[src/rtl/fp24_result_reader_pkg.sv]
// Shared constants for the Fp24 result readout path: default widths, the
// RAM location of the F result and the readout controller state encoding.
package fp24_result_reader_pkg;

  localparam int WORD_SIZE_DEF     = 16;
  localparam int RAM_ADDR_SIZE_DEF = 8;
  localparam int NUM_WORDS_DEF     = 24;

  // Address of the first word of the F result in core RAM.
  localparam int RAM_F = 'h40;

  localparam logic [2:0] S_IDLE      = 3'd0;
  localparam logic [2:0] S_WAIT_CORE = 3'd1;
  localparam logic [2:0] S_ADDR      = 3'd2;
  localparam logic [2:0] S_CAPT      = 3'd3;
  localparam logic [2:0] S_EMIT0     = 3'd4;
  localparam logic [2:0] S_EMIT1     = 3'd5;

endpackage

[src/rtl/fp24_result_reader.sv]
// Reads one NUM_WORDS-word Fp24 result out of the core RAM two words at a time
// and streams it word by word over a valid/ready interface.
module fp24_result_reader
  import fp24_result_reader_pkg::*;
#(
  parameter int WORD_SIZE     = WORD_SIZE_DEF,
  parameter int RAM_ADDR_SIZE = RAM_ADDR_SIZE_DEF,
  parameter int NUM_WORDS     = NUM_WORDS_DEF
) (
  input  logic                     clk,
  input  logic                     rst_n,
  input  logic                     start,
  input  logic [RAM_ADDR_SIZE-1:0] base_addr,
  input  logic                     core_busy,
  output logic                     ref_mode,
  output logic [RAM_ADDR_SIZE-1:0] raddr1,
  output logic [RAM_ADDR_SIZE-1:0] raddr2,
  input  logic [WORD_SIZE-1:0]     rdata1,
  input  logic [WORD_SIZE-1:0]     rdata2,
  output logic                     m_valid,
  input  logic                     m_ready,
  output logic [WORD_SIZE-1:0]     m_data,
  output logic                     m_last,
  output logic                     busy,
  output logic                     done
);

  localparam int NUM_PAIRS = NUM_WORDS / 2;
  localparam int K_W       = $clog2(NUM_PAIRS + 1);
  localparam logic [K_W-1:0]           LAST_K   = K_W'(NUM_PAIRS - 1);
  localparam logic [K_W-1:0]           K_ONE    = K_W'(1);
  localparam logic [RAM_ADDR_SIZE-1:0] ADDR_ONE = RAM_ADDR_SIZE'(1);
  localparam logic [RAM_ADDR_SIZE-1:0] ADDR_TWO = RAM_ADDR_SIZE'(2);

  logic [2:0]               state_q;
  logic [2:0]               state_d;
  logic [RAM_ADDR_SIZE-1:0] base_q;
  logic [K_W-1:0]           k_q;
  logic [WORD_SIZE-1:0]     pair_lo_q;
  logic [WORD_SIZE-1:0]     pair_hi_q;
  logic                     done_q;
  logic                     last_pair;

  assign last_pair = (k_q == LAST_K);

  always_comb begin
    // NOTE: defaulting state_d first means every path assigns it, so no latch is inferred.
    state_d = state_q;
    case (state_q)
      S_IDLE:      if (start)      state_d = S_WAIT_CORE;
      S_WAIT_CORE: if (!core_busy) state_d = S_ADDR;
      S_ADDR:                      state_d = S_CAPT;
      S_CAPT:                      state_d = S_EMIT0;
      S_EMIT0:     if (m_ready)    state_d = S_EMIT1;
      S_EMIT1:     if (m_ready)    state_d = last_pair ? S_IDLE : S_ADDR;
      default:                     state_d = S_IDLE;
    endcase
  end

  // NOTE: sequential state uses non-blocking assignments so every register samples pre-edge values.
  always_ff @(posedge clk or negedge rst_n) begin
    if (!rst_n) begin
      state_q <= S_IDLE;
    end else begin
      state_q <= state_d;
    end
  end

  // NOTE: the pair buffer is reset along with the control state so no stale
  // result word can appear on m_data after a reset.
  always_ff @(posedge clk or negedge rst_n) begin
    if (!rst_n) begin
      base_q    <= '0;
      k_q       <= '0;
      raddr1    <= '0;
      raddr2    <= '0;
      pair_lo_q <= '0;
      pair_hi_q <= '0;
      done_q    <= 1'b0;
    end else begin
      done_q <= 1'b0;
      case (state_q)
        S_IDLE: begin
          if (start) begin
            base_q <= base_addr;
            k_q    <= '0;
          end
        end
        S_WAIT_CORE: begin
          if (!core_busy) begin
            raddr1 <= base_q;
            raddr2 <= base_q + ADDR_ONE;
          end
        end
        S_CAPT: begin
          // Core read latency is one cycle: data for the ADDR-cycle address is present now.
          pair_lo_q <= rdata1;
          pair_hi_q <= rdata2;
        end
        S_EMIT1: begin
          if (m_ready) begin
            if (last_pair) begin
              done_q <= 1'b1;
            end else begin
              k_q    <= k_q + K_ONE;
              raddr1 <= raddr1 + ADDR_TWO;
              raddr2 <= raddr2 + ADDR_TWO;
            end
          end
        end
        default: ;
      endcase
    end
  end

  assign m_valid  = (state_q == S_EMIT0) || (state_q == S_EMIT1);
  assign m_last   = (state_q == S_EMIT1) && last_pair;
  assign m_data   = (state_q == S_EMIT0) ? pair_lo_q :
                    (state_q == S_EMIT1) ? pair_hi_q : '0;
  // Core stays in result-input mode through every stall until the final handshake.
  assign ref_mode = (state_q == S_ADDR) || (state_q == S_CAPT) || m_valid;
  assign busy     = (state_q != S_IDLE);
  assign done     = done_q;

endmodule
[config.mk]
export PLATFORM = asap7
export DESIGN_NAME = fp24_result_reader
export DESIGN_NICKNAME = d
export VERILOG_FILES = /design/src/rtl/fp24_result_reader_pkg.sv /design/src/rtl/fp24_result_reader.sv
export SDC_FILE = /design/constraint.sdc
export NUM_CORES = 1
export LEC_CHECK = 0
export BUFFER_PORTS_ARGS = -buffer_cell BUFx2_ASAP7_75t_R
export CAP_MARGIN = 5
export CORE_ASPECT_RATIO = 2
export CORE_UTILIZATION = 42
export CORNER = WC
export DETAILED_ROUTE_END_ITERATION = 8
export MAX_ROUTING_LAYER = M5
export PLACE_DENSITY = 0.63
export REMOVE_ABC_BUFFERS = 1
export SYNTH_ARGS = -nofsm -noshare
export SYNTH_HDL_FRONTEND = slang
export SYNTH_SLANG_ARGS = --single-unit
[constraint.sdc]
# times in ps, capacitances in fF
create_clock -name clk -period 630 [get_ports clk]
set_input_delay 126 -clock clk [delete_from_list [all_inputs] [get_ports clk]]
set_output_delay 126 -clock clk [all_outputs]
set_load 1 [all_outputs]
[asap7_excerpts/config.mk]
# Some lines of asap7/config.mk
# The design's config.mk overrides what is set with ?=.
export DONT_USE_CELLS          = *x1p*_ASAP7* *xp*_ASAP7*
export DONT_USE_CELLS          += SDF* ICG*
export PLACE_DENSITY ?= 0.60
export MIN_ROUTING_LAYER       ?= M2
export MIN_CLK_ROUTING_LAYER   ?= M4
export MAX_ROUTING_LAYER       ?= M7
[asap7_excerpts/tech.lef]
# Some lines of asap7/lef/asap7_tech_1x_201209.lef
LAYER M1
  TYPE ROUTING ;
  DIRECTION VERTICAL ;
  PITCH 0.036 ;
  WIDTH 0.018 ;
END M1
LAYER M2
  TYPE ROUTING ;
  DIRECTION HORIZONTAL ;
  WIDTH 0.018 ;
  PITCH 0.045 0.036 ;
END M2
LAYER M3
  TYPE ROUTING ;
  DIRECTION VERTICAL ;
  PITCH 0.036 ;
  WIDTH 0.018 ;
END M3
LAYER M4
  TYPE ROUTING ;
  DIRECTION HORIZONTAL ;
  PITCH 0.048 ;
  WIDTH 0.024 ;
END M4
LAYER M5
  TYPE ROUTING ;
  DIRECTION VERTICAL ;
  PITCH 0.048 ;
  WIDTH 0.024 ;
END M5
LAYER M6
  TYPE ROUTING ;
  DIRECTION HORIZONTAL ;
  PITCH 0.064 ;
  WIDTH 0.032 ;
END M6
LAYER M7
  TYPE ROUTING ;
  DIRECTION VERTICAL ;
  PITCH 0.064 ;
  WIDTH 0.032 ;
  TYPE ROUTING ;
  DIRECTION VERTICAL ;
END M7
# Some lines of asap7/lef/asap7sc7p5t_28_R_1x_220121a.lef
SITE asap7sc7p5t
  CLASS CORE ;
  SIZE 0.054 BY 0.270 ;
END asap7sc7p5t
[asap7_excerpts/setRC.tcl]
# Some lines of asap7/setRC.tcl
# kohm/um and fF/um, for estimates until the routed wires are extracted.
set_layer_rc -layer M2 -resistance 4.62311E-02 -capacitance 1.84542E-01
set_layer_rc -layer M3 -resistance 3.63251E-02 -capacitance 1.53955E-01
set_layer_rc -layer M4 -resistance 2.03083E-02 -capacitance 1.89434E-01
set_layer_rc -layer M5 -resistance 1.93005E-02 -capacitance 1.71593E-01
set_layer_rc -layer M6 -resistance 1.18619E-02 -capacitance 1.76146E-01
set_layer_rc -layer M7 -resistance 1.25311E-02 -capacitance 1.47030E-01
set_wire_rc -signal -resistance 3.23151E-02 -capacitance 1.73323E-01
set_wire_rc -clock -resistance 5.13971E-02 -capacitance 1.44549E-01
[asap7_excerpts/cells.lib]
/* Parts of the Liberty data used for synthesis and timing (excerpt, values as in the source).
   Cells: for some kinds of gate, the type with the most total area after synthesis of run 1. Some
   cells of the worst setup path after layout of run 1 are included. Some of that path's arcs have
   their delay table, with only the index points near the path's slews and loads. Where several
   tables fit an arc's edges, the slowest sets its delay; tables that set no delay on this path are
   left out. The other tables are samples, cut to their first index points. Units and nominal
   conditions, the same in each file, are given once. Everything else is left out. */
/* asap7/lib/NLDM/asap7sc7p5t_AO_RVT_SS_nldm_211120.lib.gz */
library (asap7sc7p5t_AO_RVT_SS_nldm_211120) {
  delay_model : table_lookup;
  capacitive_load_unit (1,ff);
  leakage_power_unit : "1pW";
  time_unit : "1ps";
  voltage_unit : "1V";
  nom_temperature : 100;
  nom_voltage : 0.63;
  operating_conditions (PVT_0P63V_100C) {
    process : 1;
    temperature : 100;
    voltage : 0.63;
  }
  cell (AO21x1_ASAP7_75t_R) {
    area : 0.08748;
    leakage_power () {
      value : 1595.57;
    }
    pin (Y) {
      direction : output;
      function : "(A1 * A2) + (B)";
      max_capacitance : 46.08;
    }
    pin (A1) {
      direction : input;
      capacitance : 0.514506;
    }
    pin (A2) {
      direction : input;
      capacitance : 0.528252;
    }
    pin (B) {
      direction : input;
      capacitance : 0.529141;
    }
  }
}
/* asap7/lib/NLDM/asap7sc7p5t_INVBUF_RVT_SS_nldm_220122.lib.gz */
library (asap7sc7p5t_INVBUF_RVT_SS_nldm_211120) {
  lu_table_template (delay_template_7x7_x1) {
    variable_1 : input_net_transition;
    variable_2 : total_output_net_capacitance;
  }
  cell (BUFx2_ASAP7_75t_R) {
    area : 0.0729;
    leakage_power () {
      value : 1885.9;
    }
    pin (Y) {
      direction : output;
      function : "A";
      max_capacitance : 92.16;
      timing () {
        related_pin : "A";
        timing_sense : positive_unate;
        timing_type : combinational;
        cell_rise (delay_template_7x7_x1) {
          index_1 ("40, 80, 160");
          index_2 ("11.52, 23.04, 46.08");
          values ( \
            "70.2806, 107.291, 181.112", \
            "80.8792, 117.768, 191.583", \
            "95.437, 132.318, 205.994" \
          );
        }
        cell_fall (delay_template_7x7_x1) {
          index_1 ("20, 40");
          index_2 ("1.44, 2.88");
          values ( \
            "32.9584, 37.607", \
            "39.9892, 44.6455" \
          );
        }
      }
    }
    pin (A) {
      direction : input;
      capacitance : 0.5065;
    }
  }
}
/* asap7/lib/NLDM/asap7sc7p5t_OA_RVT_SS_nldm_211120.lib.gz */
library (asap7sc7p5t_OA_RVT_SS_nldm_211120) {
  lu_table_template (delay_template_7x7_x1) {
    variable_1 : input_net_transition;
    variable_2 : total_output_net_capacitance;
  }
  cell (OA211x2_ASAP7_75t_R) {
    area : 0.11664;
    leakage_power () {
      value : 2244.72;
    }
    pin (Y) {
      direction : output;
      function : "(A1 * B * C) + (A2 * B * C)";
      max_capacitance : 92.16;
      timing () {
        related_pin : "C";
        timing_sense : positive_unate;
        timing_type : combinational;
        when : "(A1 * A2 * B)";
        cell_fall (delay_template_7x7_x1) {
          index_1 ("20, 40");
          index_2 ("1.44, 2.88");
          values ( \
            "60.2558, 66.5479", \
            "67.6786, 73.9354" \
          );
        }
      }
    }
    pin (A1) {
      direction : input;
      capacitance : 0.452518;
    }
    pin (A2) {
      direction : input;
      capacitance : 0.481403;
    }
    pin (B) {
      direction : input;
      capacitance : 0.364942;
    }
    pin (C) {
      direction : input;
      capacitance : 0.375156;
    }
  }
}
/* asap7/lib/NLDM/asap7sc7p5t_SEQ_RVT_SS_nldm_220123.lib */
library (asap7sc7p5t_SEQ_RVT_SS_nldm_220123) {
  lu_table_template (delay_template_7x7) {
    variable_1 : input_net_transition;
    variable_2 : total_output_net_capacitance;
  }
  power_lut_template (passive_power_template_7x1) {
    variable_1 : input_transition_time;
  }
  cell (DFFASRHQNx1_ASAP7_75t_R) {
    area : 0.37908;
    leakage_power () {
      value : 4004.39;
    }
    pin (QN) {
      direction : output;
      function : "IQN";
      max_capacitance : 46.08;
      timing () {
        related_pin : "CLK";
        timing_sense : non_unate;
        timing_type : rising_edge;
        cell_rise (delay_template_7x7) {
          index_1 ("20, 40, 80");
          index_2 ("2.88, 5.76");
          values ( \
            "102.605, 124.919", \
            "109.524, 131.846", \
            "120.426, 142.748" \
          );
        }
      }
    }
    pin (CLK) {
      direction : input;
      capacitance : 0.433982;
      internal_power () {
        when : "(!D * !RESETN * !SETN * !QN)";
        rise_power (passive_power_template_7x1) {
          index_1 ("5, 10");
          values ( \
            "0.212268, 0.210696" \
          );
        }
      }
    }
    pin (D) {
      direction : input;
      capacitance : 0.527811;
    }
    pin (RESETN) {
      direction : input;
      capacitance : 0.704025;
    }
    pin (SETN) {
      direction : input;
      capacitance : 1.02641;
    }
    ff (IQN,IQNN) {
      clear : "!SETN";
      clocked_on : "CLK";
      next_state : "!D";
      preset : "!RESETN";
    }
  }
}
/* asap7/lib/NLDM/asap7sc7p5t_SIMPLE_RVT_SS_nldm_211120.lib.gz */
library (asap7sc7p5t_SIMPLE_RVT_SS_nldm_211120) {
  lu_table_template (delay_template_7x7_x1) {
    variable_1 : input_net_transition;
    variable_2 : total_output_net_capacitance;
  }
  cell (NAND2x1_ASAP7_75t_R) {
    area : 0.08748;
    leakage_power () {
      value : 1019.9;
    }
    pin (Y) {
      direction : output;
      function : "(!A) + (!B)";
      max_capacitance : 46.08;
      timing () {
        related_pin : "B";
        timing_sense : negative_unate;
        timing_type : combinational;
        cell_fall (delay_template_7x7_x1) {
          index_1 ("160, 320");
          index_2 ("0.72, 1.44");
          values ( \
            "28.3729, 38.0318", \
            "34.65, 47.8183" \
          );
        }
      }
    }
    pin (A) {
      direction : input;
      capacitance : 0.924899;
    }
    pin (B) {
      direction : input;
      capacitance : 0.924444;
    }
  }
}
# [Yosys cells after proc, flatten, opt, wreduce, memory -nomap -nowiden]
# Index checks and enable logic that the tools add are counted.
[totals] output_inout_bits=37 elab_cells=58 ff_bits=64 input_bits=45
[op_classes] add_sub_neg=4 n_reduce_logical=12 eq_ne=11 n_mux=23
[op_table] op="$mux W8" count=6
[op_table] op="$mux W16" count=2
[op_table] op="$pmux W8 S2" count=2
[op_table] op="$pmux W3 S6" count=1
[op_table] op="$add A8 B2 Y8 const B" count=2
[op_table] op="$mux W3" count=4
[op_table] op="$mux W4" count=3
[op_table] op="$reduce_and A4 Y1" count=3
[op_table] op="$ne A2 B2 Y1 const B" count=5
[op_table] op="$add A8 B1 Y8 const B" count=1
[op_table] op="$pmux W4 S2" count=1
[op_table] op="$eq A3 B2 Y1 const B" count=2
[op_table] op="$eq A3 B3 Y1 const B" count=2
[op_table] op="$add A4 B1 Y4 const B" count=1
[op_table] op="$eq A4 B4 Y1 const B" count=1
[op_table] op="$reduce_bool A2 Y1" count=2
[op_table] op="$eq A3 B1 Y1 const B" count=1
[op_table] op="$logic_not A3 Y1" count=1
[op_table] op="$logic_or A1 B1 Y1" count=3
[op_table] op="$mux W1" count=3
[op_table] op="$reduce_bool A3 Y1" count=1
[op_table] op="$mux W2" count=1
[op_table] op="$reduce_and A2 Y1" count=1
[op_table] op="$logic_and A1 B1 Y1" count=1

# [Depth between registers and ports, before layout]
# Gate-level depths: netlist of run 1.
[depth] ltp_word=4 mapped_depth=7 depth_no_buf=5

# [Worst setup path after synthesis of run 1]
# OpenSTA, ideal clock, no wires.
[synth_path] path_type="register to output" startpoint="reg state_q[0]" endpoint="out m_data[10]" path_slack_ps=168.0 path_buffers=3 t_required_ps=504.0 t_arrival_ps=336.0 path_stages_with_launch=6 cell_sequence="DFFASRHQNx1 -> BUFx2 -> BUFx2 -> NAND2x1 -> OA211x2 -> BUFx2"
[synth_between] elab_chain_len=3 word_cells_on_any_way=4 classes_between="eq/ne (2); mux (2)"
[synth_rtl] element="start: declaration" line_no="fp24_result_reader.sv:35" rtl="logic [2:0] state_q;"
[synth_rtl] element="start signal: assignment" line_no="fp24_result_reader.sv:65" rtl="state_q <= state_d;"
[synth_rtl] element="$eq A3 B3 Y1" line_no="fp24_result_reader.sv:119" rtl="(state_q == S_EMIT1) ? pair_hi_q : '0;"
[synth_rtl] element="$mux W16" line_no="fp24_result_reader.sv:119"
[synth_rtl] element="$mux W16 (*)" line_no="fp24_result_reader.sv:118" rtl="assign m_data = (state_q == S_EMIT0) ? pair_lo_q :"
[synth_rtl] element="end: declaration" line_no="fp24_result_reader.sv:22" rtl="output logic [WORD_SIZE-1:0] m_data,"
# Every way passes the cells marked *; elsewhere a longest branch is shown, timed or not.

# [Worst setup path after layout of run 1]
[layout_path] startpoint="reg state_q[0]" endpoint="out m_data[4]"
# Same word-level chain as after synthesis.

# [The excerpt's cells in the synthesized netlist of run 1]
[synth_cell_usage] cell_type="DFFASRHQNx1" count=64 total_area_um2=24.261
[synth_cell_usage] cell_type="AO21x1" count=58 total_area_um2=5.074
[synth_cell_usage] cell_type="BUFx2" count=31 total_area_um2=2.260
[synth_cell_usage] cell_type="NAND2x1" count=25 total_area_um2=2.187
[synth_cell_usage] cell_type="OA211x2" count=18 total_area_um2=2.100
[synth_cell_usage] cell_type="other types (31)" count=180 total_area_um2=15.834
[synth_cell_usage] cell_type="all cells" count=376 total_area_um2=51.715

# [Slew, load and delay along the final worst setup path of run 1]
# Extracted parasitics: loads include the wires, and delays are computed at the effective capacitance, not at the whole load.
[layout_path_start] path_type="register to output" launch_clk_at_ps=89.6
[layout_arcs] cell_type="DFFASRHQNx1" arc="CLK->QN" edge_in_out="rise->rise" input_wire_delay_ps=0.0 input_slew_ps=33.9 fanout=7 load_fF=4.51 arc_delay_ps=119.9
[layout_arcs] cell_type="BUFx2" arc="A->Y" edge_in_out="rise->rise" input_wire_delay_ps=0.5 input_slew_ps=87.3 fanout=29 load_fF=23.84 arc_delay_ps=118.5
[layout_arcs] cell_type="NAND2x1" arc="B->Y" edge_in_out="rise->fall" input_wire_delay_ps=7.2 input_slew_ps=187.2 fanout=1 load_fF=0.55 arc_delay_ps=27.1
[layout_arcs] cell_type="OA211x2" arc="C->Y" edge_in_out="fall->fall" input_wire_delay_ps=0.0 input_slew_ps=38.8 fanout=1 load_fF=0.79 arc_delay_ps=64.4
[layout_arcs] cell_type="BUFx2" arc="A->Y" edge_in_out="fall->fall" input_wire_delay_ps=0.1 input_slew_ps=22.0 fanout=1 load_fF=1.37 arc_delay_ps=33.4
[layout_path_end] t_arrival_ps=460.7 t_required_ps=504.0 path_slack_ps=43.3

==> results of run 1 <==
## state kept, by name, summed over array words and instances (netlist names)
signal     count
done           1
raddr1         8
pair_lo_q     16
raddr2         8
state_q        3
base_q         8
k_q            4
pair_hi_q     16
## metal layers
layer / share of wire [%] / wire [microns] / vias to the layer above
M3: 54 / 578 / 160
M4: 5.7 / 61 / 48
M6: 0 / 0 / 0
M2: 35 / 378 / 2011
M1: - / - / 1424
M7: 0 / 0 / -
M5: 4.6 / 49 / 0
## worst paths after layout
path | end | cells past startpoint | from
min | pair_lo_q[9]$_DFFE_PN0P_ | 2 | rdata1[9]
min in group asynchronous | pair_hi_q[12]$_DFFE_PN0P_ | 1 | rst_n
max reg2reg | raddr2[1]$_DFFE_PN0P_ | 5 | state_q[2]$_DFFE_PN0P_
min reg2reg | raddr2[5]$_DFFE_PN0P_ | 1 | raddr2[5]$_DFFE_PN0P_
max | m_data[4] | 4 | state_q[0]$_DFFE_PN0P_
max in group asynchronous | pair_lo_q[7]$_DFFE_PN0P_ | 2 | rst_n
## final cells by class
cell class,count,area share (%)
tie cells,64,4.47
repair buffers,87,10.2
multi-input cells,229,35.5
clock buffers,10,1.74
inverters,45,3.23
clock inverters,6,0.837
well taps,114,5.30
flip-flops and latches,64,38.7
## stage by stage
step	setup TNS, ps	power [mW]
detailed placement	0	0.415
CTS	0	0.480
global route	0	0.498
global placement	0	0.412
finish	0	0.476
floorplan	-2066	0.363
## Yosys cell counts, drive strengths merged, types with 2 or more instances
cell / instances / share of area, %
AO22: 4 / 1.1
AOI21: 4 / 0.90
OR3: 12 / 2.0
BUF: 37 / 6.0
INV: 45 / 3.9
DFFASRHQN: 64 / 47
AND3: 13 / 2.2
XNOR2: 3 / 0.93
NOR2: 23 / 3.9
AOI22: 2 / 0.56
OA211: 18 / 4.1
AO21: 58 / 9.8
OA21: 16 / 3.2
AND4: 3 / 0.62
AND2: 22 / 3.7
NAND2: 25 / 4.2
OR2: 4 / 0.68
OR4: 6 / 1.3
OAI21: 9 / 2.0
## power breakdown
part / internal, mW / switching, mW
Combinational: 0.113 / 0.103
Clock: 0.0282 / 0.0371
Sequential: 0.153 / 0.0407
## critical path: cells and delay by family (launching register included)
family / cells / cell delay [ps]
buffers and inverters: 2 / 152
flip-flops: 1 / 120
AO/OA/AOI/OAI: 1 / 64
AND/OR/NAND/NOR: 1 / 27
## cell usage in the layout (no fill, tap or decap), types with 2 or more instances in the layout
master / netlist / routed
BUFx2: 31 / 85
DFFASRHQNx1: 64 / 64
TIEHIx1: 1 / 64
AO21x1: 58 / 58
INVx1: 42 / 42
NAND2x1: 25 / 25
NOR2x1: 23 / 23
AND2x2: 22 / 22
OA211x2: 18 / 18
OA21x2: 16 / 16
AND3x1: 13 / 13
OR3x1: 12 / 12
OAI21x1: 9 / 9
BUFx4: 0 / 9
OR2x2: 4 / 4
AOI21x1: 4 / 4
OR4x1: 3 / 3
INVx3: 1 / 3
OR4x2: 3 / 3
XNOR2x2: 3 / 3
INVx4: 0 / 3
INVx2: 2 / 2
AOI22x1: 2 / 2
AO22x1: 2 / 2
AO22x2: 2 / 2
AND4x1: 2 / 2
BUFx3: 2 / 2
## logic make-up after synthesis
family / Yosys count / share of synthesized area (%)
DFF: 64 / 46.9
buffers and inverters: 82 / 9.92
xor gates and xnor gates: 4 / 1.24
and+or+nand+nor: 111 / 19.4
AOI/OAI and AO/OA: 114 / 22.4
other: 1 / 0.0846
==> flow_metrics.py, run 1 <==
metrics = {
    "outcome": {
        "status": "completed",
    },
    "die": {
        "die_area_sq_um": 174,
        "rows": 57,
        "ioPinCount": 82,
        "core_area_sq_um": 120,
        "initial_core_util_pct": 43.2,
        "fp.dieW_microns": 9.85,
        "chipHeight_microns": 17.7,
    },
    "pwr": {
        "leakagePower_nw": 590,
        "ir_drop_mv": 2.10,
        "power_density_nw_per_um2": 7600,
    },
    "setup_path": {
        "reg2reg_slack_ps": 144,
        "slowest_stage": "DFFASRHQNx1",
        "cp-start-kind": "flip-flop",
        "crit_type": "reg2out",
        "path_cells": "BUFx2 > NAND2x1 > OA211x2 > BUFx2",
        "slowest_delay_ps": 120,
        "path_max_fanout": 29,
        "worstPathArrival_ps": 461,
        "cp-end-kind": "primary output",
        "required_ps": 504,
        "cp_common_cell": "BUFx2",
    },
    "clock_network": {
        "insertion_delay_ps": 91,
        "clockRootBuffer": "BUFx4",
        "cts.clk_slew.worst_paths_ps": 35,
        "cts_hold_buf": 0,
        "postCtsSetupBuffers": 0,
        "h-tree-depth": 3,
        "clk_path_buf_depth": 2,
        "cts_buffers": 9,
        "cts_tree": "built",
        "clock_sinks": 64,
        "ctsResizeCount": 0,
    },
    "yosys": {
        "yosysSeqAreaShare_pct": 46.9,
        "synth_seq_cells": 64,
        "yosysUniqueCellTypes": 36,
        "synth_flop_cell": "DFFASRHQNx1",
        "syn_inst": 376,
        "ys.warnings.count": 1,
        "syn_avg_cell_area_sq_um": 0.138,
        "synth_area_sq_um": 51.7,
        "synthArstFlopShare_pct": 100,
    },
    "timing": {
        "maxSlewViolCount": 0,
        "final.min_clock_period_ps": 587,
        "min_period_over_period_pct": 93.1,
        "setup_slack_ps": 43.3,
        "max_slew_margin_pct": 21.2,
        "max_freq_ghz": 1.70,
        "setup_viol": 0,
        "tightest_slew_ps": 252,
        "finalClockSkew_ps": 6.04,
        "rsz0062_at_grt": "false",
        "worst_hold_slack_ps": 60.5,
        "hold_violations": 0,
    },
    "placement": {
        "hpwl_microns": 798,
        "dpl.cell_count": 603,
        "gp_congestion": 0.588,
        "placed_area_sq_um": 61.1,
        "portBuffers": 81,
        "pre_cts_ws_ps": 140,
    },
    "routing": {
        "via_per_inst": 5.89,
        "drt_first_pass_iters": 4,
        "drt_iter0_markers": 44,
        "antenna_left": 0,
        "wl_per_cell_microns": 1.73,
        "vias": 3643,
        "post-route-drc-count": 0,
        "totalWireLength_microns": 1070,
    },
    "min_path": {
        "hold_class": "in2reg",
    },
    "layout": {
        "seq_area_sq_um": 24.3,
        "multiInputGateArea_sq_um": 22.3,
        "drive_gt1_share_pct": 34.9,
        "final_nets": 545,
        "fin_cells": 619,
        "n_fill_cell": 667,
        "post-route-util_pct": 52.4,
        "final_area_sq_um": 62.7,
        "syn2layout_area_growth_pct": 21.2,
        "diodes": 0,
    },
    "global_routing": {
        "grt_pass1_wl_microns": 1740,
        "gr-total-overflow": 0,
        "m2_usage_pct": 14.6,
        "grtUsagem3_pct": 17.2,
        "grt_max_degree": 54,
        "grt_pass1_vias": 3749,
        "grt_most_used_layer": "M3",
        "m4_usage_pct": 2.37,
        "grtUsageTotal_pct": 10.1,
    },
    "run": {
        "drv_cap": 0,
    },
}
Power figures use the tool's default switching activity.
==> run 2: changes to the inputs <==
CORE_ASPECT_RATIO = 1.4   (was 2)
==> flow_metrics.py, run 2 (synthesis gave the netlist of run 1 again) <==
metrics = {
    "setup_path": {
        "path_cells": "BUFx2 > NAND2x1 > OA211x2 > BUFx2",
        "r2r-start": "state_q[0]$_DFFE_PN0P_",
        "cp_num_buf_inv": 2,
        "path_delay_family": "buffers and inverters",
        "cp-end-kind": "primary output",
        "cp-start-kind": "flip-flop",
        "cp_common_cell": "BUFx2",
        "path_max_fanout": 38,
        "reg2regPathDepth": 5,
        "worstPathArrival_ps": 475,
        "reg2reg_slack_ps": 135,
        "slowest_stage": "BUFx2",
        "worstReg2RegEnd": "base_q[0]$_DFFE_PN0P_",
        "crit_type": "reg2out",
        "required_ps": 504,
        "slowest_delay_ps": 133,
    },
    "die": {
        "die_area_sq_um": 172,
        "ioPinCount": 82,
        "fp.dieW_microns": 11.4,
        "initial_core_util_pct": 42.7,
        "core_area_sq_um": 121,
        "chipHeight_microns": 15.1,
        "rows": 48,
    },
    "layout": {
        "layout_common_cells": "BUFx2, DFFASRHQNx1, TIEHIx1",
        "final_common_cell": "BUFx2",
        "diodes": 0,
        "final_nets": 545,
        "drive_gt1_share_pct": 34.9,
        "syn2layout_area_growth_pct": 20.2,
        "largest_registers": "pair_hi_q (16), pair_lo_q (16)",
        "fin_cells": 601,
    },
    "global_routing": {
        "grt_pass1_wl_microns": 1680,
        "gr-total-overflow": 0,
        "grtUsageTotal_pct": 10.0,
        "grt_pass1_vias": 3567,
        "grt_max_degree": 50,
    },
    "routing": {
        "antenna_left": 0,
        "post-route-drc-count": 0,
        "vias": 3683,
        "drt_iter0_markers": 98,
        "totalWireLength_microns": 1020,
        "wl_m2_microns": 408,
        "via_per_inst": 6.13,
        "wl_m4_microns": 82,
        "wl_per_cell_microns": 1.70,
        "m3_length_microns": 486,
        "drt_first_pass_iters": 3,
    },
    "min_path": {
        "hold_class": "in2reg",
        "worstHoldStart": "rdata1[12]",
        "min_to": "pair_lo_q[12]$_DFFE_PN0P_",
        "hold_path_depth": 2,
    },
    "timing": {
        "final.min_clock_period_ps": 601,
        "min_period_over_period_pct": 95.3,
        "rsz0062_at_grt": "false",
        "setup_slack_ps": 29.5,
        "max_freq_ghz": 1.67,
        "max_slew_margin_pct": 22.6,
        "tightest_slew_ps": 248,
        "fin_setup_tns_ps": 0,
        "maxSlewViolCount": 0,
        "hold_violations": 0,
        "setup_viol": 0,
        "finalClockSkew_ps": 6.25,
    },
    "pwr": {
        "power_density_nw_per_um2": 7650,
        "leakagePower_nw": 590,
        "ir_drop_mv": 2.58,
    },
    "clock_network": {
        "cts_hold_buf": 0,
        "ctsResizeCount": 0,
        "insertion_delay_ps": 91,
        "clock_sinks": 64,
        "clk_path_buf_depth": 2,
        "clockRootBuffer": "BUFx4",
        "cts.clk_slew.worst_paths_ps": 37,
        "postCtsSetupBuffers": 0,
        "cts_buffers": 9,
        "h-tree-depth": 3,
        "cts_tree": "built",
    },
    "placement": {
        "pre_cts_ws_ps": 139,
        "dpl.cell_count": 585,
        "gp_congestion": 0.588,
        "portBuffers": 81,
        "hpwl_microns": 733,
    },
    "outcome": {
        "status": "completed",
    },
    "run": {
        "drv_cap": 0,
    },
}
## run 2: changes by cell type in the layout (fill, tap and decap cells not counted)
cell	change
INVx5	+2
INVx6	-1
INVx4	-1
BUFx3	+1
BUFx2	-1
## run 2: layout make-up
class                   instances  area (sq um)
fillers                       649          58.9
flip-flops and latches         64          24.3
multi-input cells             229          22.3
repair buffers                 87          6.39
well taps                      96          2.80
tie cells                      64          2.80
inverters                      45          2.03
clock buffers                  10          1.09
clock inverters                 6         0.525
## run 2: power breakdown
part	internal, mW	switching [mW]
logic	0.113	0.103
registers	0.153	0.0395
clock network	0.0282	0.0372
## run 2: worst max-delay path by stage
stage | start | endpoint | slack (ps) | cells after the start
CTS | state_q[0]$_DFFE_PN0P_ | m_data[10] | 33 | 4
global placement | state_q[0]$_DFFE_PN0P_ | m_data[10] | 141 | 4
floorplan | state_q[0]$_DFFE_PN0P_ | pair_hi_q[0]$_DFFE_PN0P_ | -79 | 4
detailed placement | state_q[0]$_DFFE_PN0P_ | m_data[10] | 139 | 4
global route | state_q[0]$_DFFE_PN0P_ | m_data[13] | 8 | 4
finish | state_q[0]$_DFFE_PN0P_ | m_data[13] | 29 | 4
## run 2: metal layers
layer | GRT usage [%] | part of all wire (%) | vias up
M2 | 17.7 | 40 | 2035
M6 | - | 0 | 0
M5 | 3.13 | 4.0 | 0
M1 | - | - | 1424
M3 | 14.8 | 48 | 185
M7 | - | 0 | -
M4 | 2.33 | 8.0 | 39
## run 2: metrics by stage
step	utilization (%)	hold WS, ps	power (mW)	area [sq um]
2_1_floorplan	-	88.3	0.363	51.4
3_3_place_gp	50.0	91.6	0.410	60.6
3_5_place_dp	50.0	92.3	0.412	60.6
4_1_cts	51.3	56.6	0.478	62.2
5_1_grt	51.3	53.6	0.496	62.2
6_report	51.3	59.5	0.475	62.2
==> run 3: changes to the inputs <==
PLACE_DENSITY = unset   (was 0.63)
==> flow_metrics.py, run 3 (synthesis gave the netlist of run 1 again) <==
metrics = {
    "routing": {
        "antenna_left": 0,
        "totalWireLength_microns": 1040,
        "wl_m2_microns": 399,
        "wl_m4_microns": 83,
        "drt_iter0_markers": 137,
        "wl_per_cell_microns": 1.73,
        "via_per_inst": 6.22,
        "drt_first_pass_iters": 3,
        "m3_length_microns": 517,
        "vias": 3744,
        "post-route-drc-count": 0,
    },
    "min_path": {
        "hold_class": "in2reg",
    },
    "run": {
        "drv_cap": 0,
    },
    "layout": {
        "largest_registers": "pair_hi_q (16), pair_lo_q (16)",
        "final_common_cell": "BUFx2",
        "syn2layout_area_growth_pct": 21.2,
        "diodes": 0,
        "final_nets": 546,
        "drive_gt1_share_pct": 35.0,
        "n_fill_cell": 730,
        "layout_common_cells": "BUFx2, DFFASRHQNx1, TIEHIx1",
    },
    "placement": {
        "portBuffers": 81,
        "hpwl_microns": 746,
        "gp_congestion": 0.603,
    },
    "die": {
        "core_area_sq_um": 121,
        "ioPinCount": 82,
        "die_area_sq_um": 172,
        "chipHeight_microns": 15.1,
        "initial_core_util_pct": 42.7,
        "rows": 48,
        "fp.dieW_microns": 11.4,
    },
    "timing": {
        "min_period_over_period_pct": 91.9,
        "rsz0062_at_grt": "false",
        "max_slew_margin_pct": 27.6,
        "max_freq_ghz": 1.73,
        "maxSlewViolCount": 0,
        "setup_viol": 0,
        "hold_violations": 0,
        "tightest_slew_ps": 232,
        "fin_setup_tns_ps": 0,
        "finalClockSkew_ps": 5.99,
        "final.min_clock_period_ps": 579,
        "worst_hold_slack_ps": 61.5,
    },
    "pwr": {
        "leakagePower_nw": 602,
        "ir_drop_mv": 2.02,
        "power_density_nw_per_um2": 7820,
        "pwr-share-clk_pct": 16.4,
        "combPwrFrac_pct": 44.1,
        "p_int_mw": 0.314,
        "swShare_pct": 35.8,
        "power_frac_seq_pct": 39.5,
        "switchingPower_mw": 0.175,
    },
    "clock_network": {
        "clockRootBuffer": "BUFx4",
        "insertion_delay_ps": 90,
        "clk_path_buf_depth": 2,
        "clock_sinks": 64,
        "postCtsSetupBuffers": 0,
        "cts.clk_slew.worst_paths_ps": 33,
        "cts_hold_buf": 0,
        "cts_buffers": 9,
        "h-tree-depth": 3,
        "ctsResizeCount": 0,
        "cts_tree": "built",
    },
    "setup_path": {
        "worstPathArrival_ps": 453,
        "required_ps": 504,
        "path_max_fanout": 30,
        "cp-end-kind": "primary output",
        "crit_type": "reg2out",
        "cp-start-kind": "flip-flop",
    },
    "global_routing": {
        "grtUsageTotal_pct": 10.2,
        "grt_pass1_wl_microns": 1710,
        "grt_max_degree": 48,
        "gr-total-overflow": 0,
        "grt_pass1_vias": 3689,
    },
    "outcome": {
        "status": "completed",
    },
}
==> run 3: changes by cell type in the layout (fill, tap and decap cells not counted) <==
cell | previous run | this run
INVx4 | 2 | 0
BUFx2 | 84 | 87
BUFx10 | 0 | 4
INVx3 | 3 | 1
INVx5 | 2 | 0
==> run 3: final cells by class <==
type / instances / area (sq um) / area share [%]
Sequential cell: 64 / 24.3 / 38.7
Tap cell: 96 / 2.80 / 4.47
Inverter: 45 / 2.03 / 3.23
Timing Repair Buffer: 88 / 6.46 / 10.3
Multi-Input combinational cell: 229 / 22.3 / 35.5
Tie cell: 64 / 2.80 / 4.47
Clock buffer: 16 / 2.06 / 3.28
==> run 3: stage by stage <==
step | total power [mW] | instance area (sq um) | util [%] | worst slack, ps | instances
floorplan | 0.363 | 51.4 | - | -79.2 | 402
global placement | 0.411 | 60.6 | 50.1 | 143 | 586
detailed placement | 0.413 | 60.6 | 50.1 | 136 | 586
CTS | 0.493 | 62.7 | 51.8 | 51.8 | 602
global route | 0.512 | 62.7 | 51.8 | 28.9 | 602
finish | 0.490 | 62.7 | 51.8 | 51.1 | 602
==> run 3: critical path: stages, from the launching register on <==
cell and delay, ps:
DFFASRHQNx1 115, BUFx2 114, NAND2x1 26, OA211x2 64, BUFx2 32
==> run 3: power groups by stage <==
stage | sequential (mW) | clock, mW | combinational [mW]
after CTS | 0.194 | 0.0814 | 0.218
final | 0.194 | 0.0803 | 0.216
after detailed placement | 0.196 | 0 | 0.217
after global placement | 0.195 | 0 | 0.215
after floorplan | 0.197 | 0 | 0.166
after global routing | 0.197 | 0.0847 | 0.231
==> run 3: path summary, 6_finish.rpt <==
path | from | to | slack [ps] | cells past startpoint
max | state_q[0]$_DFFE_PN0P_ | m_data[12] | 51 | 4
min | rdata1[9] | pair_lo_q[9]$_DFFE_PN0P_ | 62 | 2
max reg2reg | state_q[2]$_DFFE_PN0P_ | raddr2[1]$_DFFE_PN0P_ | 138 | 5
min reg2reg | raddr2[5]$_DFFE_PN0P_ | raddr2[5]$_DFFE_PN0P_ | 93 | 1
max in group asynchronous | rst_n | base_q[3]$_DFFE_PN0P_ | 413 | 2
min in group asynchronous | rst_n | raddr2[2]$_DFFE_PN0P_ | 72 | 1
==> run 3: routing by layer <==
layer / vias up / part of all wire (%) / global-route usage (%)
M1: 1426 / - / -
M2: 2088 / 38 / 17.5
M3: 187 / 50 / 15.4
M4: 43 / 8.0 / 2.24
M5: 0 / 3.8 / 3.32
M6: 0 / 0 / -
M7: - / 0 / -
